<file path="config.mk">
export PLATFORM = asap7
export DESIGN_NAME = column_level_anim
export DESIGN_NICKNAME = d
export VERILOG_FILES = /design/src/rtl/column_pkg.sv /design/src/rtl/column_rect_hit.sv /design/src/rtl/column_level_anim.sv
export SDC_FILE = /design/constraint.sdc
export NUM_CORES = 1
export LEC_CHECK = 0
export BUFFER_PORTS_ARGS = -buffer_cell BUFx2_ASAP7_75t_R
export CAP_MARGIN = 20
export CORE_MARGIN = 2
export CORE_UTILIZATION = 60
export CORNER = TC
export DETAILED_ROUTE_END_ITERATION = 16
export GPL_TIMING_DRIVEN = 0
export PLACE_DENSITY = 0.82
export SLEW_MARGIN = 20
export SYNTH_ARGS = -nofsm -noshare
export SYNTH_HDL_FRONTEND = slang
export SYNTH_SLANG_ARGS = --single-unit
export TNS_END_PERCENT = 20
</file>
<file path="constraint.sdc">
# times in ps, capacitances in fF
create_clock -name clk -period 910 [get_ports clk]
set_input_delay 0 -clock clk [delete_from_list [all_inputs] [get_ports clk]]
set_output_delay 0 -clock clk [all_outputs]
set_load 1 [all_outputs]
</file>
<file path="src/rtl/column_pkg.sv">
// Shared types and constants for the animated VGA level column.
// Latency: n/a (types only).
// Backpressure: n/a.
package column_pkg;

  // Width of the VGA pixel coordinates (Q_X/Q_Y) and of every pixel-space quantity.
  localparam int COORD_W = 10;

  // Animation FSM states.
  typedef enum logic [1:0] {
    IDLE,
    RISE,
    FALL,
    DONE
  } col_state_t;

endpackage

</file>
<file path="src/rtl/column_rect_hit.sv">
// Half-open box test: hit = X0 <= q_x < X1 and Y0 <= q_y < Y1 (unsigned).
// Latency: combinational, 0 cycles.
// Backpressure: none.
// Ports: q_x, q_y (pixel coordinates) in; hit out.
module column_rect_hit
  import column_pkg::*;
#(
  parameter int X0 = 0,
  parameter int X1 = 1,
  parameter int Y0 = 0,
  parameter int Y1 = 1
) (
  input  logic [COORD_W-1:0] q_x,
  input  logic [COORD_W-1:0] q_y,
  output logic               hit
);

  localparam logic [COORD_W-1:0] X0_C = COORD_W'(X0);
  localparam logic [COORD_W-1:0] X1_C = COORD_W'(X1);
  localparam logic [COORD_W-1:0] Y0_C = COORD_W'(Y0);
  localparam logic [COORD_W-1:0] Y1_C = COORD_W'(Y1);

  assign hit = (q_x >= X0_C) && (q_x < X1_C) && (q_y >= Y0_C) && (q_y < Y1_C);

endmodule

</file>
<file path="src/rtl/column_level_anim.sv">
// Animated VGA column: outer frame plus interior fill bar gliding STEP_PX per frame toward a requested level.
// Latency: pixel flags 1 clk after Q_X/Q_Y; fill moves only on frame_tick; done pulses 1 cycle on arrival.
// Backpressure: level_ready=1 only in IDLE; requests while busy are not accepted and not queued.
// Ports: clk, rst_n; frame_tick; Q_X/Q_Y pixel coords; level_valid/level/level_ready request handshake;
//        highlight (blink frame); busy, done status; Area_front, fill registered pixel flags.
module column_level_anim
  import column_pkg::*;
#(
  parameter int  X_START      = 10,
  parameter int  Y_START      = 240,
  parameter int  WIDTH        = 300,
  parameter int  HEIGHT       = 110,
  parameter int  BORDER       = 10,
  parameter int  N_SLOTS      = 6,
  parameter int  STEP_PX      = 3,
  parameter int  BLINK_FRAMES = 16,
  localparam int LW           = $clog2(N_SLOTS + 1)
) (
  input  logic               clk,
  input  logic               rst_n,
  input  logic               frame_tick,
  input  logic [COORD_W-1:0] Q_X,
  input  logic [COORD_W-1:0] Q_Y,
  input  logic               level_valid,
  input  logic [LW-1:0]      level,
  output logic               level_ready,
  input  logic               highlight,
  output logic               busy,
  output logic               done,
  output logic               Area_front,
  output logic               fill
);

  localparam int SLOT_H = (HEIGHT - 2 * BORDER) / N_SLOTS;
  localparam int BW     = $clog2(BLINK_FRAMES) + 1;

  localparam logic [COORD_W-1:0] SLOT_C  = COORD_W'(SLOT_H);
  localparam logic [COORD_W-1:0] NSLOT_C = COORD_W'(N_SLOTS);
  localparam logic [COORD_W-1:0] STEP_C  = COORD_W'(STEP_PX);
  localparam logic [COORD_W-1:0] YB_C    = COORD_W'(Y_START + HEIGHT - BORDER);
  localparam logic [BW-1:0]      BLINK_LAST = BW'(BLINK_FRAMES - 1);

  col_state_t         state, state_nxt;
  logic [COORD_W-1:0] fill_px, fill_nxt;
  logic [COORD_W-1:0] target_px, target_nxt;
  logic [COORD_W-1:0] lvl_ext, lvl_clamp, req_px;
  logic [COORD_W:0]   rise_sum;
  logic               ready_en;
  logic               accept;
  logic [BW-1:0]      blink_cnt;
  logic               vis;
  logic               outer_hit, inner_hit, bar_hit;

  // Request decode: clamp to the top slot, convert to a pixel height.
  assign lvl_ext   = COORD_W'(level);
  assign lvl_clamp = (lvl_ext > NSLOT_C) ? NSLOT_C : lvl_ext;
  assign req_px    = lvl_clamp * SLOT_C;

  // ready_en keeps level_ready low while in reset and for the first edge after release.
  assign level_ready = ready_en && (state == IDLE);
  assign accept      = level_valid && level_ready;
  assign busy        = (state != IDLE);
  assign done        = (state == DONE);

  // One extra bit so fill+STEP never wraps before comparing against the target.
  assign rise_sum = {1'b0, fill_px} + {1'b0, STEP_C};

  always_ff @(posedge clk or negedge rst_n) begin
    if (!rst_n) begin
      state     <= IDLE;
      fill_px   <= '0;
      target_px <= '0;
      ready_en  <= 1'b0;
    end else begin
      state     <= state_nxt;
      fill_px   <= fill_nxt;
      target_px <= target_nxt;
      ready_en  <= 1'b1;
    end
  end

  // IDLE ignores frame_tick, so an accept coincident with a tick steps on the next tick.
  always_comb begin
    state_nxt  = state;
    fill_nxt   = fill_px;
    target_nxt = target_px;
    case (state)
      IDLE: begin
        if (accept) begin
          target_nxt = req_px;
          if (req_px > fill_px)      state_nxt = RISE;
          else if (req_px < fill_px) state_nxt = FALL;
          else                       state_nxt = DONE;
        end
      end
      RISE: begin
        if (frame_tick) begin
          if (rise_sum >= {1'b0, target_px}) begin
            fill_nxt  = target_px;
            state_nxt = DONE;
          end else begin
            fill_nxt = rise_sum[COORD_W-1:0];
          end
        end
      end
      FALL: begin
        // fill_px > target_px here, so the difference cannot underflow.
        if (frame_tick) begin
          if ((fill_px - target_px) <= STEP_C) begin
            fill_nxt  = target_px;
            state_nxt = DONE;
          end else begin
            fill_nxt = fill_px - STEP_C;
          end
        end
      end
      DONE:    state_nxt = IDLE;
      default: state_nxt = IDLE;
    endcase
  end

  // Blink: vis flips every BLINK_FRAMES ticks while highlighted, forced visible otherwise.
  always_ff @(posedge clk or negedge rst_n) begin
    if (!rst_n) begin
      blink_cnt <= '0;
      vis       <= 1'b1;
    end else if (!highlight) begin
      blink_cnt <= '0;
      vis       <= 1'b1;
    end else if (frame_tick) begin
      if (blink_cnt == BLINK_LAST) begin
        blink_cnt <= '0;
        vis       <= ~vis;
      end else begin
        blink_cnt <= blink_cnt + 1'b1;
      end
    end
  end

  column_rect_hit #(
    .X0(X_START),
    .X1(X_START + WIDTH),
    .Y0(Y_START),
    .Y1(Y_START + HEIGHT)
  ) u_outer (
    .q_x(Q_X),
    .q_y(Q_Y),
    .hit(outer_hit)
  );

  column_rect_hit #(
    .X0(X_START + BORDER),
    .X1(X_START + WIDTH - BORDER),
    .Y0(Y_START + BORDER),
    .Y1(Y_START + HEIGHT - BORDER)
  ) u_inner (
    .q_x(Q_X),
    .q_y(Q_Y),
    .hit(inner_hit)
  );

  // Bar grows upward from the exclusive bottom YB; fill_px=0 gives Q_Y>=YB, which inner excludes.
  assign bar_hit = inner_hit && (Q_Y >= (YB_C - fill_px));

  always_ff @(posedge clk or negedge rst_n) begin
    if (!rst_n) begin
      Area_front <= 1'b0;
      fill       <= 1'b0;
    end else begin
      Area_front <= outer_hit && !inner_hit && vis;
      fill       <= bar_hit;
    end
  end

endmodule

</file>
Yosys cells after proc, flatten, opt, wreduce, memory -nomap -nowiden
Cells that the tools add are included.

Bits in registers: 31. Input port bits: 28. Output and inout port bits: 5. Logic and storage cells: 79.

$add $sub $neg: 5. Multipliers: 1. Order comparisons: 14. Equal/unequal tests: 11. Muxes and demuxes: 20. Bitwise logic cells: 1. Reductions and logical operators: 19.

Operators by type and width (number): $lt A10 B9 Y1 const B (4); $mux W10 (4); $ge A10 B8 Y1 const B (2); $pmux W10 S2 (1); $mux W5 (3); $mux W2 (6); $ne A2 B2 Y1 const B (6); $add A10 B2 Y11 const B (1); $ge A11 B10 Y1 (1); $logic_and A1 B1 Y1 (11); $ge A10 B10 Y1 (1); $ge A10 B4 Y1 const B (1); $ge A10 B5 Y1 const B (1); $gt A7 B10 Y1 (1); $le A10 B2 Y1 const B (1); $lt A7 B10 Y1 (1); $sub A10 B10 Y10 (1); $sub A10 B2 Y10 const B (1); $sub A9 B10 Y10 const A (1); $pmux W2 S4 (1); $mul A3 B4 Y7 const B (1); $add A5 B1 Y5 const B (1); $eq A5 B4 Y1 const B (1); $reduce_and A5 Y1 (1); 12 further kinds (18).

Logic depth before layout (Yosys ltp)
Gate-level depths: netlist of run 1.

Word-level depth: 8. Gate-level depth with buffers: 12. Gate-level depth less buffers: 9.

Cells and area by module
A second synthesis of run 1 with hierarchy kept.

Cell total of the unflattened synthesis: 385. Area, all modules: 46.714 um^2.

By module, submodules not included: column_level_anim (times used 1, cells an instance 358, area each 43.871 um^2, sequential area each 10.614 um^2); column_rect_hit at u_inner (times used 1, cells an instance 13, area each 1.473 um^2, sequential area each 0.000 um^2); column_rect_hit at u_outer (times used 1, cells an instance 14, area each 1.371 um^2, sequential area each 0.000 um^2).

Worst setup path after synthesis of run 1
No wires, ideal clock.

Path kind: register -> register. Start point: register target_px[1]. End point: register fill_px[0]. Library setup time: 8.5 ps. Data arrival time: 402.4 ps. Required time: 901.5 ps. Slack: 499.0 ps. Cell stages (with the launch flop): 11. Path through: DFFASRHQNx1 INVx2 AOI22x1 OR3x1 AO21x1 OR5x1 OR4x1 OA21x2 BUFx6f OR4x1 OA211x2.

Word-level cells in the longest chain between the ends: 5.

Ends and longest elaborated chain: start: declaration (RTL line column_level_anim.sv:45) `logic [COORD_W-1:0] target_px, target_nxt;`; start signal: assignment (RTL line column_level_anim.sv:77) `target_px <= target_nxt;`; $sub A10 B10 Y10 (RTL line column_level_anim.sv:109) `if ((fill_px - target_px) <= STEP_C) begin`; $le A10 B2 Y1 (RTL line column_level_anim.sv:109); $mux W10 (RTL line column_level_anim.sv:109); $mux W10 (RTL line column_level_anim.sv:108) `if (frame_tick) begin`; $pmux W10 S2 (*) (RTL line column_level_anim.sv:87) `case (state)`; end signal: assignment (RTL line column_level_anim.sv:76) `fill_px <= fill_nxt;`; end: declaration (RTL line column_level_anim.sv:44) `logic [COORD_W-1:0] fill_px, fill_nxt;`.

Mark *: on every way between the ends. The rest lies on a longest branch, timed or not. The select of a mux whose other input is x is not followed. A chain may end at the register's enable or synchronous reset.

Worst setup path in the final report of run 1
Start point: register fill_px[1]. End point: register fill_px[2].

Word-level cells in the longest chain between the ends: 5.

Ends and longest elaborated chain (RTL line): $add A10 B2 Y11 or $sub A10 B10 Y10 (tied branches) (column_level_anim.sv:66, column_level_anim.sv:109); $ge A11 B10 Y1 or $le A10 B2 Y1 (tied branches) (column_level_anim.sv:98, column_level_anim.sv:109); $mux W10, on equally long branches (column_level_anim.sv:98, column_level_anim.sv:109); $mux W10, on equally long branches (column_level_anim.sv:97, column_level_anim.sv:108); $pmux W10 S2 (*) (column_level_anim.sv:87).

Marks and branches as above.

==> results.cfg, run 1 <==
[routing]
vias = 4274
drt_wl_total_microns = 1120
drtAntennaViolNets = 0
drtIter0Drc = 177
viasPerCell = 7.66
dr.pass1.iters = 2
drc = 0
routedWlPerCell_microns = 2.01

[worst_setup_path]
cp_max_fo = 10
r2r-start = fill_px[1]
crit_path_end_kind = flop
critical_path.most_common_cell = OA22x2
critical_path.slowest_cell = DFFASRHQNx1
worstPathCellList = BUFx4f -> AO21x1 -> BUFx3 -> NOR2x1 -> XNOR2x2 -> OA22x2 -> AO222x2 -> AOI211x1 -> AO22x1 -> OA31x2 -> OA22x2
required_ps = 954
criticalPathCategory = flop to flop
slowest_delay_ps = 77
rrSetupSlack_ps = 461
reg2regPathDepth = 11
r2r_end = fill_px[2]
cp-start-kind = flop
cp.arrival_ps = 493

[layout]
finalInstanceArea_sq_um = 56.4
areaGrowthSynthToFinish_pct = 13.7
antenna_cells = 0
final_layout_size_suffix_gt1_share_pct = 40.4
fin_nets = 521

[power]
p_leak_nw = 41.9
pwr_density_cell_nw_per_um2 = 8290
ir_drop_v = 0.00225
power_uw = 468

[clocking]
cts_root_buf = BUFx2
cts.sinks = 28
post_cts_resized = 0
hold_buffers = 19
cts-buffers-inserted = 3
cts_tree = done
insertion_delay_ps = 56
cts_setup_buffers = 0
cts.path.max_buffers = 2
clk_pin_slew_ps = 53
htreeDepth = 1

[sta]
fin_crit_sh_pct = 49.3
whs_ps = 0.711
fmax_mhz = 2230
setup_tns_ps = 0
worst_slew_pin_slew_ps = 124
setup_slack_ps = 461
rsz0062_at_grt = false
max_slew_margin_pct = 61.4
fin_skew_ps = 7.46
slew_violations = 0
hold_viol = 0
period_needed_ps = 449
setup_viol = 0

[global_route]
grt_pass1_vias = 3826
grt_max_degree = 29
grt_util_all_layers_pct = 7.92
grt-ovfl-total = 0
grt_pass1_wl_microns = 1810

[place]
port_buffers = 27
gp_congestion = 0.582
post-place-ws_ps = 469
placed_area_sq_um = 54.8
dp_hpwl_microns = 873

[synthesis]
netlist_instances = 414
synth_seq_cells = 28
ys_warn_count = 1
ys.flop_type = DFFASRHQNx1
synth_cell_types = 45
synth.most_common_cell = AO21x1
ys_async_sr_fraction_pct = 100
synth_area_leader_cell = DFFASRHQNx1
netlist_area_sq_um = 49.6
yosysSeqAreaShare_pct = 21.4
synth_top_area_share_pct = 21.4
synth_common_cells = 46 x AO21x1, 32 x INVx1, 30 x AND2x2
avgSynthCellArea_sq_um = 0.120
synth.area.top_cells = DFFASRHQNx1 21%, AO21x1 8.1%, OA21x2 5.6%

[run]
cap_violations = 0

[worst_hold_path]
hold_path.class = input port to asynchronous set/reset pin

[floorplanning]
design.core.area_sq_um = 80.4
rows = 33
die_w_microns = 13.1
dieHeight_microns = 13.1
die_area_sq_um = 172
start_util_pct = 61.8
ioPinCount = 33

[status]
status = finished, final reports clean
[worst max path at each step]
stage / from / end / slack, ps / cells after the start
after floorplan: target_px[1] / fill_px[0] / 499 / 10
after global placement: target_px[1] / fill_px[0] / 471 / 10
after detailed placement: fill_px[1] / fill_px[2] / 469 / 11
after CTS: fill_px[1] / fill_px[2] / 465 / 11
after global routing: fill_px[1] / fill_px[2] / 452 / 11
final: fill_px[1] / fill_px[2] / 461 / 11
[registers in the layout (all words and copies together) (netlist names)]
name        count
Area_front      1
target_px       7
fill_px        10
vis             1
fill            1
state           2
ready_en        1
blink_cnt       5
[cells in the final DEF, fill, tap and decap left out, drive strengths merged, types with 12 or more instances in the layout]
master and n:
XNOR2 18, OA211 12, TIEHI 29, AND2 30
NOR2 13, NAND2 28, DFFASRHQN 28, BUF 74
AO21 46, OR3 17, AND3 29, OA21 27
INV 39
[area by class of cell]
class / count / area [sq um]
repair buffers: 46 / 3.35
clock inverters: 1 / 0.0729
plain buffers: 25 / 2.49
inverters: 38 / 1.78
multi-input cells: 322 / 34.7
flip-flops and latches: 28 / 10.6
tie cells: 29 / 1.27
clock buffers: 3 / 0.219
fillers: 452 / 23.9
well taps: 66 / 1.92
[where the power goes]
part           internal, mW  switching (mW)
registers            0.0490          0.0108
logic                 0.194           0.199
clock network       0.00394          0.0115
total                 0.247           0.221
[logic make-up after synthesis]
| group | Yosys count | share of synthesized area, % |
|---|---|---|
| AO/OA/AOI/OAI | 148 | 34.3 |
| XOR/XNOR | 22 | 7.17 |
| adder cells (fa/ha/maj) | 6 | 1.59 |
| buffers and inverters | 63 | 8.60 |
| flip-flops | 28 | 21.4 |
| other | 1 | 0.0881 |
| AND/OR/NAND/NOR | 146 | 26.8 |
[worst max-delay path, delay by kind of cell (launching register included)]
family,cells,cell delay (ps)
compound gates,7,239
xor+xnor,1,41
buf+inv,2,58
flops,1,77
simple gates,1,21
[through the flow]
stage / utilization [%] / cells
floorplan: - / 442
global placement: 68.2 / 535
detailed placement: 68.2 / 535
CTS: 70.2 / 558
global route: 70.2 / 558
finish: 70.2 / 558
[per-layer routing]
metal,routed length [microns],track usage (%),vias up
M1,-,-,1628
M2,400,18.6,2324
M3,562,16.7,291
M4,122,1.23,31
M5,36,1.62,0
M6,0,0,0
M7,0,0,-
No activity file was read; power rests on OpenSTA's default activity.
==> run 2, diff against run 1 <==
--- a/config.mk
+++ b/config.mk
@@ -8,11 +8,11 @@
 export BUFFER_PORTS_ARGS = -buffer_cell BUFx2_ASAP7_75t_R
 export CAP_MARGIN = 20
 export CORE_MARGIN = 2
-export CORE_UTILIZATION = 60
+export CORE_UTILIZATION = 55
 export CORNER = TC
 export DETAILED_ROUTE_END_ITERATION = 16
 export GPL_TIMING_DRIVEN = 0
-export PLACE_DENSITY = 0.82
+export PLACE_DENSITY = 0.79
 export SLEW_MARGIN = 20
 export SYNTH_ARGS = -nofsm -noshare
 export SYNTH_HDL_FRONTEND = slang
==> constraint.sdc (replaced) <==
# times in ps, capacitances in fF
create_clock -name clk -period 366 [get_ports clk]
set_input_delay 0 -clock clk [delete_from_list [all_inputs] [get_ports clk]]
set_output_delay 0 -clock clk [all_outputs]
set_load 1 [all_outputs]
==> run 2 against run 1 <==
  * The run now ends with negative setup slack unresolved
  * Fmax increased by 9.6%
  * Die area rose by 6.3%
  * Register-to-register slack worse by 500 ps
  * Worst setup slack got worse by 500 ps
  * Via count is 4.5% higher
  * Critical path depth shrank 1
  * Sequential share of layout area is 0.71 points lower
  * First-iteration DRC count down 28%
  * Sequential cell count stayed put
  * Final cell count increased by 3.9%
  * Clock skew shrank 2.3 ps
  * Largest cell class unchanged
==> results.cfg, run 2 (synthesis gave the netlist of run 1 again) <==
[place]
dp_hpwl_microns = 911
gp_congestion = 0.560
post-place-ws_ps = -59.4
port_buffers = 27

[sta]
fin_crit_sh_pct = 112
period_needed_ps = 410
rsz0062_at_grt = true
worst_slew_pin_slew_ps = 126
setup_viol = 13
fin_skew_ps = 5.17
slew_violations = 0
setup_slack_ps = -43.6
hold_viol = 0
max_slew_margin_pct = 60.6
whs_ps = 6.67
fmax_mhz = 2440

[layout]
final_cell_mix = 66 x BUFx2, 45 x AO21x1, 30 x INVx1
fin_nets = 541
ff_latch_area_sq_um = 10.6
areaGrowthSynthToFinish_pct = 18.1
postLayoutCoreUtil_pct = 68.0
largest_register_ffs = 10
fillerInstances = 481
multi_input_area_sq_um = 35.0
reg_top3 = fill_px: 10 flops, target_px: 7 flops, blink_cnt: 5 flops
top_register = fill_px
final_common_cell = BUFx2
antenna_cells = 0
final_layout_size_suffix_gt1_share_pct = 44.3

[global_route]
grt_max_degree = 29
grt_pass1_wl_microns = 1860
grt-ovfl-total = 0
grt_util_all_layers_pct = 7.57
grt_pass1_vias = 3910

[run]
cap_violations = 0

[status]
violations = negative setup slack
status = finished, violations left

[clocking]
clk_pin_slew_ps = 48
cts-buffers-inserted = 3
cts.sinks = 28
cts_tree = done
insertion_delay_ps = 53
cts_root_buf = BUFx2
cts.path.max_buffers = 2
htreeDepth = 1

[routing]
dr.pass1.iters = 4
viasPerCell = 7.70
drtIter0Drc = 128
routedWlPerCell_microns = 2.02
vias = 4465
drc = 0
drt_wl_total_microns = 1170
drtAntennaViolNets = 0

[floorplanning]
ioPinCount = 33
start_util_pct = 57.6
die_w_microns = 13.5
design.core.area_sq_um = 86.3
dieHeight_microns = 13.5
die_area_sq_um = 182
rows = 34

[worst_setup_path]
crit_path_end_kind = flop
cp-startpoint = target_px[4]
cp-start-kind = flop
path_buf_inv = 1
critical_path.slowest_cell = DFFASRHQNx1
path_delay_family = compound AO/OA/AOI/OAI gates
cp_max_fo = 6
cp.arrival_ps = 448
worstPathCellList = XOR2x2 -> NOR2x1 -> AO22x2 -> AO21x1 -> OR5x1 -> OR4x1 -> BUFx3 -> OAI21x1 -> AO32x1 -> AO211x2
required_ps = 405
criticalPathCategory = flop to flop
r2r-start = target_px[4]
slowest_delay_ps = 79

[power]
ir_drop_v = 0.00540
p_leak_nw = 45.1
pwr_density_cell_nw_per_um2 = 20900

[worst_hold_path]
hold_path.class = input port to asynchronous set/reset pin
==> run 2: cell count changes in the layout (fill, tap and decap cells not counted), sizes merged <==
cell / delta
BUF: +20
==> run 2: area by class of cell <==
type | count | area share, %
Buffer | 24 | 4.20
Clock buffer | 3 | 0.373
Clock inverter | 1 | 0.124
Inverter | 38 | 3.16
Multi-Input combinational cell | 322 | 59.7
Sequential cell | 28 | 18.1
Tap cell | 68 | 3.38
Tie cell | 29 | 2.16
Timing Repair Buffer | 67 | 8.85
==> run 2: report_power, final <==
part,switching (mW),internal [mW]
Combinational,0.518,0.528
Clock,0.0276,0.00977
Sequential,0.0223,0.122
Total,0.568,0.660
==> run 2: final timing paths <==
| kind | slack [ps] | cells past startpoint | to |
|---|---|---|---|
| worst max-delay path | -44 | 10 | fill_px[3] |
| min in group clk | 7 | 4 | fill |
| worst min register to register | 68 | 2 | blink_cnt[2] |
| max in group asynchronous | 300 | 4 | vis |
| worst min-delay path | 7 | 4 | fill |
| worst max register to register | -44 | 10 | fill_px[3] |
==> run 2: repair_timing <==
action | CTS | global route
resized for setup | 12 | 4
setup buffers | 15 | 2
hold endpoints to repair | 47 | 0
hold buffers | 23 | 0
pin swaps | 16 | 7
endpoints found under the setup margin | 13 | 13
==> run 2: routing by layer <==
metal,wire (microns),global-route usage (%),vias up
M1,-,-,1669
M2,423,17.1,2456
M3,595,16.3,297
M4,113,1.29,43
M5,41,1.72,0
M6,0,0,0
M7,0,0,-
==> run 2: worst min-delay path: cells and delay by family <==
family	cells	cell delay, ps
buffers and inverters	4	103
==> run 2: metrics by stage <==
stage | TNS (ps) | power, mW | cell area, sq um | cells
6_report | -396 | 1.23 | 58.7 | 580
5_1_grt | -496 | 1.27 | 58.7 | 580
4_1_cts | -369 | 1.21 | 58.4 | 578
3_5_place_dp | -446 | 1.12 | 54.9 | 537
3_3_place_gp | -400 | 1.11 | 54.9 | 537
2_1_floorplan | -168 | 1.01 | 50.9 | 442
==> run 3, diff against run 2 <==
--- a/config.mk
+++ b/config.mk
@@ -8,11 +8,10 @@
 export BUFFER_PORTS_ARGS = -buffer_cell BUFx2_ASAP7_75t_R
 export CAP_MARGIN = 20
 export CORE_MARGIN = 2
-export CORE_UTILIZATION = 55
+export CORE_UTILIZATION = 30
 export CORNER = TC
 export DETAILED_ROUTE_END_ITERATION = 16
 export GPL_TIMING_DRIVEN = 0
-export PLACE_DENSITY = 0.79
 export SLEW_MARGIN = 20
 export SYNTH_ARGS = -nofsm -noshare
 export SYNTH_HDL_FRONTEND = slang
==> run 3 against run 2 <==
  * The flow still finishes with violations (negative setup slack)
  * Fmax shrank 1.2%
  * Sequential share of layout area shrank 0.52 points
  * Hold slack lost 4.2 ps
  * Via count shrank 1.2%
  * Total power grew 3.4%
  * Critical path depth is the same
  * Critical path type unchanged
  * Largest cell class unchanged
==> results.cfg, run 3 (synthesis gave the netlist of run 1 again) <==
[status]
status = finished, violations left
violations = negative setup slack

[sta]
hold_viol = 0
fmax_mhz = 2410
setup_viol = 12
fin_crit_sh_pct = 113
fin_skew_ps = 4.05
rsz0062_at_grt = true
whs_ps = 2.42
period_needed_ps = 415
setup_slack_ps = -48.6
max_slew_margin_pct = 60.0
setup_tns_ps = -444
slew_violations = 0
worst_slew_pin_slew_ps = 128

[power]
pwr_density_cell_nw_per_um2 = 21000
ir_drop_v = 0.00507
p_leak_nw = 46.3

[layout]
final_layout_size_suffix_gt1_share_pct = 45.7
antenna_cells = 0
final_cell_mix = 69 x BUFx2, 43 x AO21x1
fin_nets = 550
top_register = fill_px
final_common_cell = BUFx2
areaGrowthSynthToFinish_pct = 21.6
instances_no_fill = 615
largest_register_ffs = 10
reg_top3 = fill_px: 10 flops, target_px: 7 flops, blink_cnt: 5 flops
postLayoutCoreUtil_pct = 37.2

[clocking]
cts.path.max_buffers = 2
cts.sinks = 28
cts_tree = done
clk_pin_slew_ps = 32
insertion_delay_ps = 58
cts_root_buf = BUFx4
cts-buffers-inserted = 3
htreeDepth = 1

[place]
dp_cells = 563
dp_hpwl_microns = 961
port_buffers = 27
gp_congestion = 0.588
post-place-ws_ps = -63.8

[routing]
route.m4.wl_microns = 99
m3_length_microns = 628
drt_wl_total_microns = 1270
dr.pass1.iters = 4
routedWlPerCell_microns = 2.06
drtAntennaViolNets = 0
drtIter0Drc = 145
wl_m2_microns = 488
drc = 0
viasPerCell = 7.18
vias = 4413

[floorplanning]
start_util_pct = 30.6
design.core.area_sq_um = 162
rows = 47
dieHeight_microns = 16.9
die_w_microns = 16.9
die_area_sq_um = 284
ioPinCount = 33

[worst_setup_path]
cp_max_fo = 6
cp.arrival_ps = 456
criticalPathCategory = flop to flop
crit_path_end_kind = flop
cp-start-kind = flop
required_ps = 408

[global_route]
grt_util_all_layers_pct = 5.29
grt_max_degree = 28
grt_pass1_wl_microns = 1980
grt-ovfl-total = 0
grt_pass1_vias = 4031

[run]
cap_violations = 0

[worst_hold_path]
hold_path.class = input port to flop
run 3: metal layers:
layer  global-route usage [%]  up-vias  share of wire [%]
M3                       11.1      279                 50
M1                          -     1687                  -
M6                          0        0                  0
M5                       1.57        0                3.9
M7                          0        -                  0
M2                       11.9     2409                 39
M4                      0.871       38                7.8
run 3: where the power goes:
part           internal [mW]  leakage (nW)  switching (mW)
clock                 0.0162         0.435          0.0303
combinational          0.553          41.1           0.521
sequential             0.122          4.69          0.0259
run 3: final cells by class:
type	count	area (sq um)
inverter	38	1.84
buffer	24	2.55
clock buffer	3	0.306
timing repair buffer	76	6.04
tap	94	2.74
tie	29	1.27
multi-input combinational	322	35.0
clock inverter	1	0.0729
sequential	28	10.6
fill	808	102
run 3: final timing paths:
| check | startpoint | end | slack, ps | cells past startpoint |
|---|---|---|---|---|
| setup / recovery | target_px[4] | fill_px[3] | -49 | 10 |
| hold / removal | Q_Y[3] | fill | 2 | 4 |
| max in group asynchronous | rst_n | target_px[3] | 297 | 6 |
| setup reg to reg | target_px[4] | fill_px[3] | -49 | 10 |
| min in group asynchronous | rst_n | vis | 6 | 6 |
| hold reg to reg | blink_cnt[2] | blink_cnt[2] | 69 | 2 |
run 3: worst max-delay path: stages, from the launching register on:
cell and delay [ps]:
DFFASRHQNx1 85, XOR2x2 49, NOR2x1 12, AO22x2 27, AO21x1 23, OR5x1 49
OR4x1 46, BUFx3 24, OAI21x1 25, AO32x1 31, AO211x2 25
run 3: metrics by stage:
step           power [mW]  instance area, sq um
2_1_floorplan        1.01                  50.9
3_3_place_gp         1.11                  55.7
3_5_place_dp         1.12                  55.7
4_1_cts              1.26                  60.2
5_1_grt              1.32                  60.4
6_report             1.27                  60.4
run 3: what timing repair did:
action                                  in CTS  in global routing
gates resized for setup                     14                  4
endpoints found under the setup margin      13                 13
setup buffers                               20                  0
endpoints found under the hold margin       47                  0
pin swaps                                   18                  5
hold buffers                                29                  0
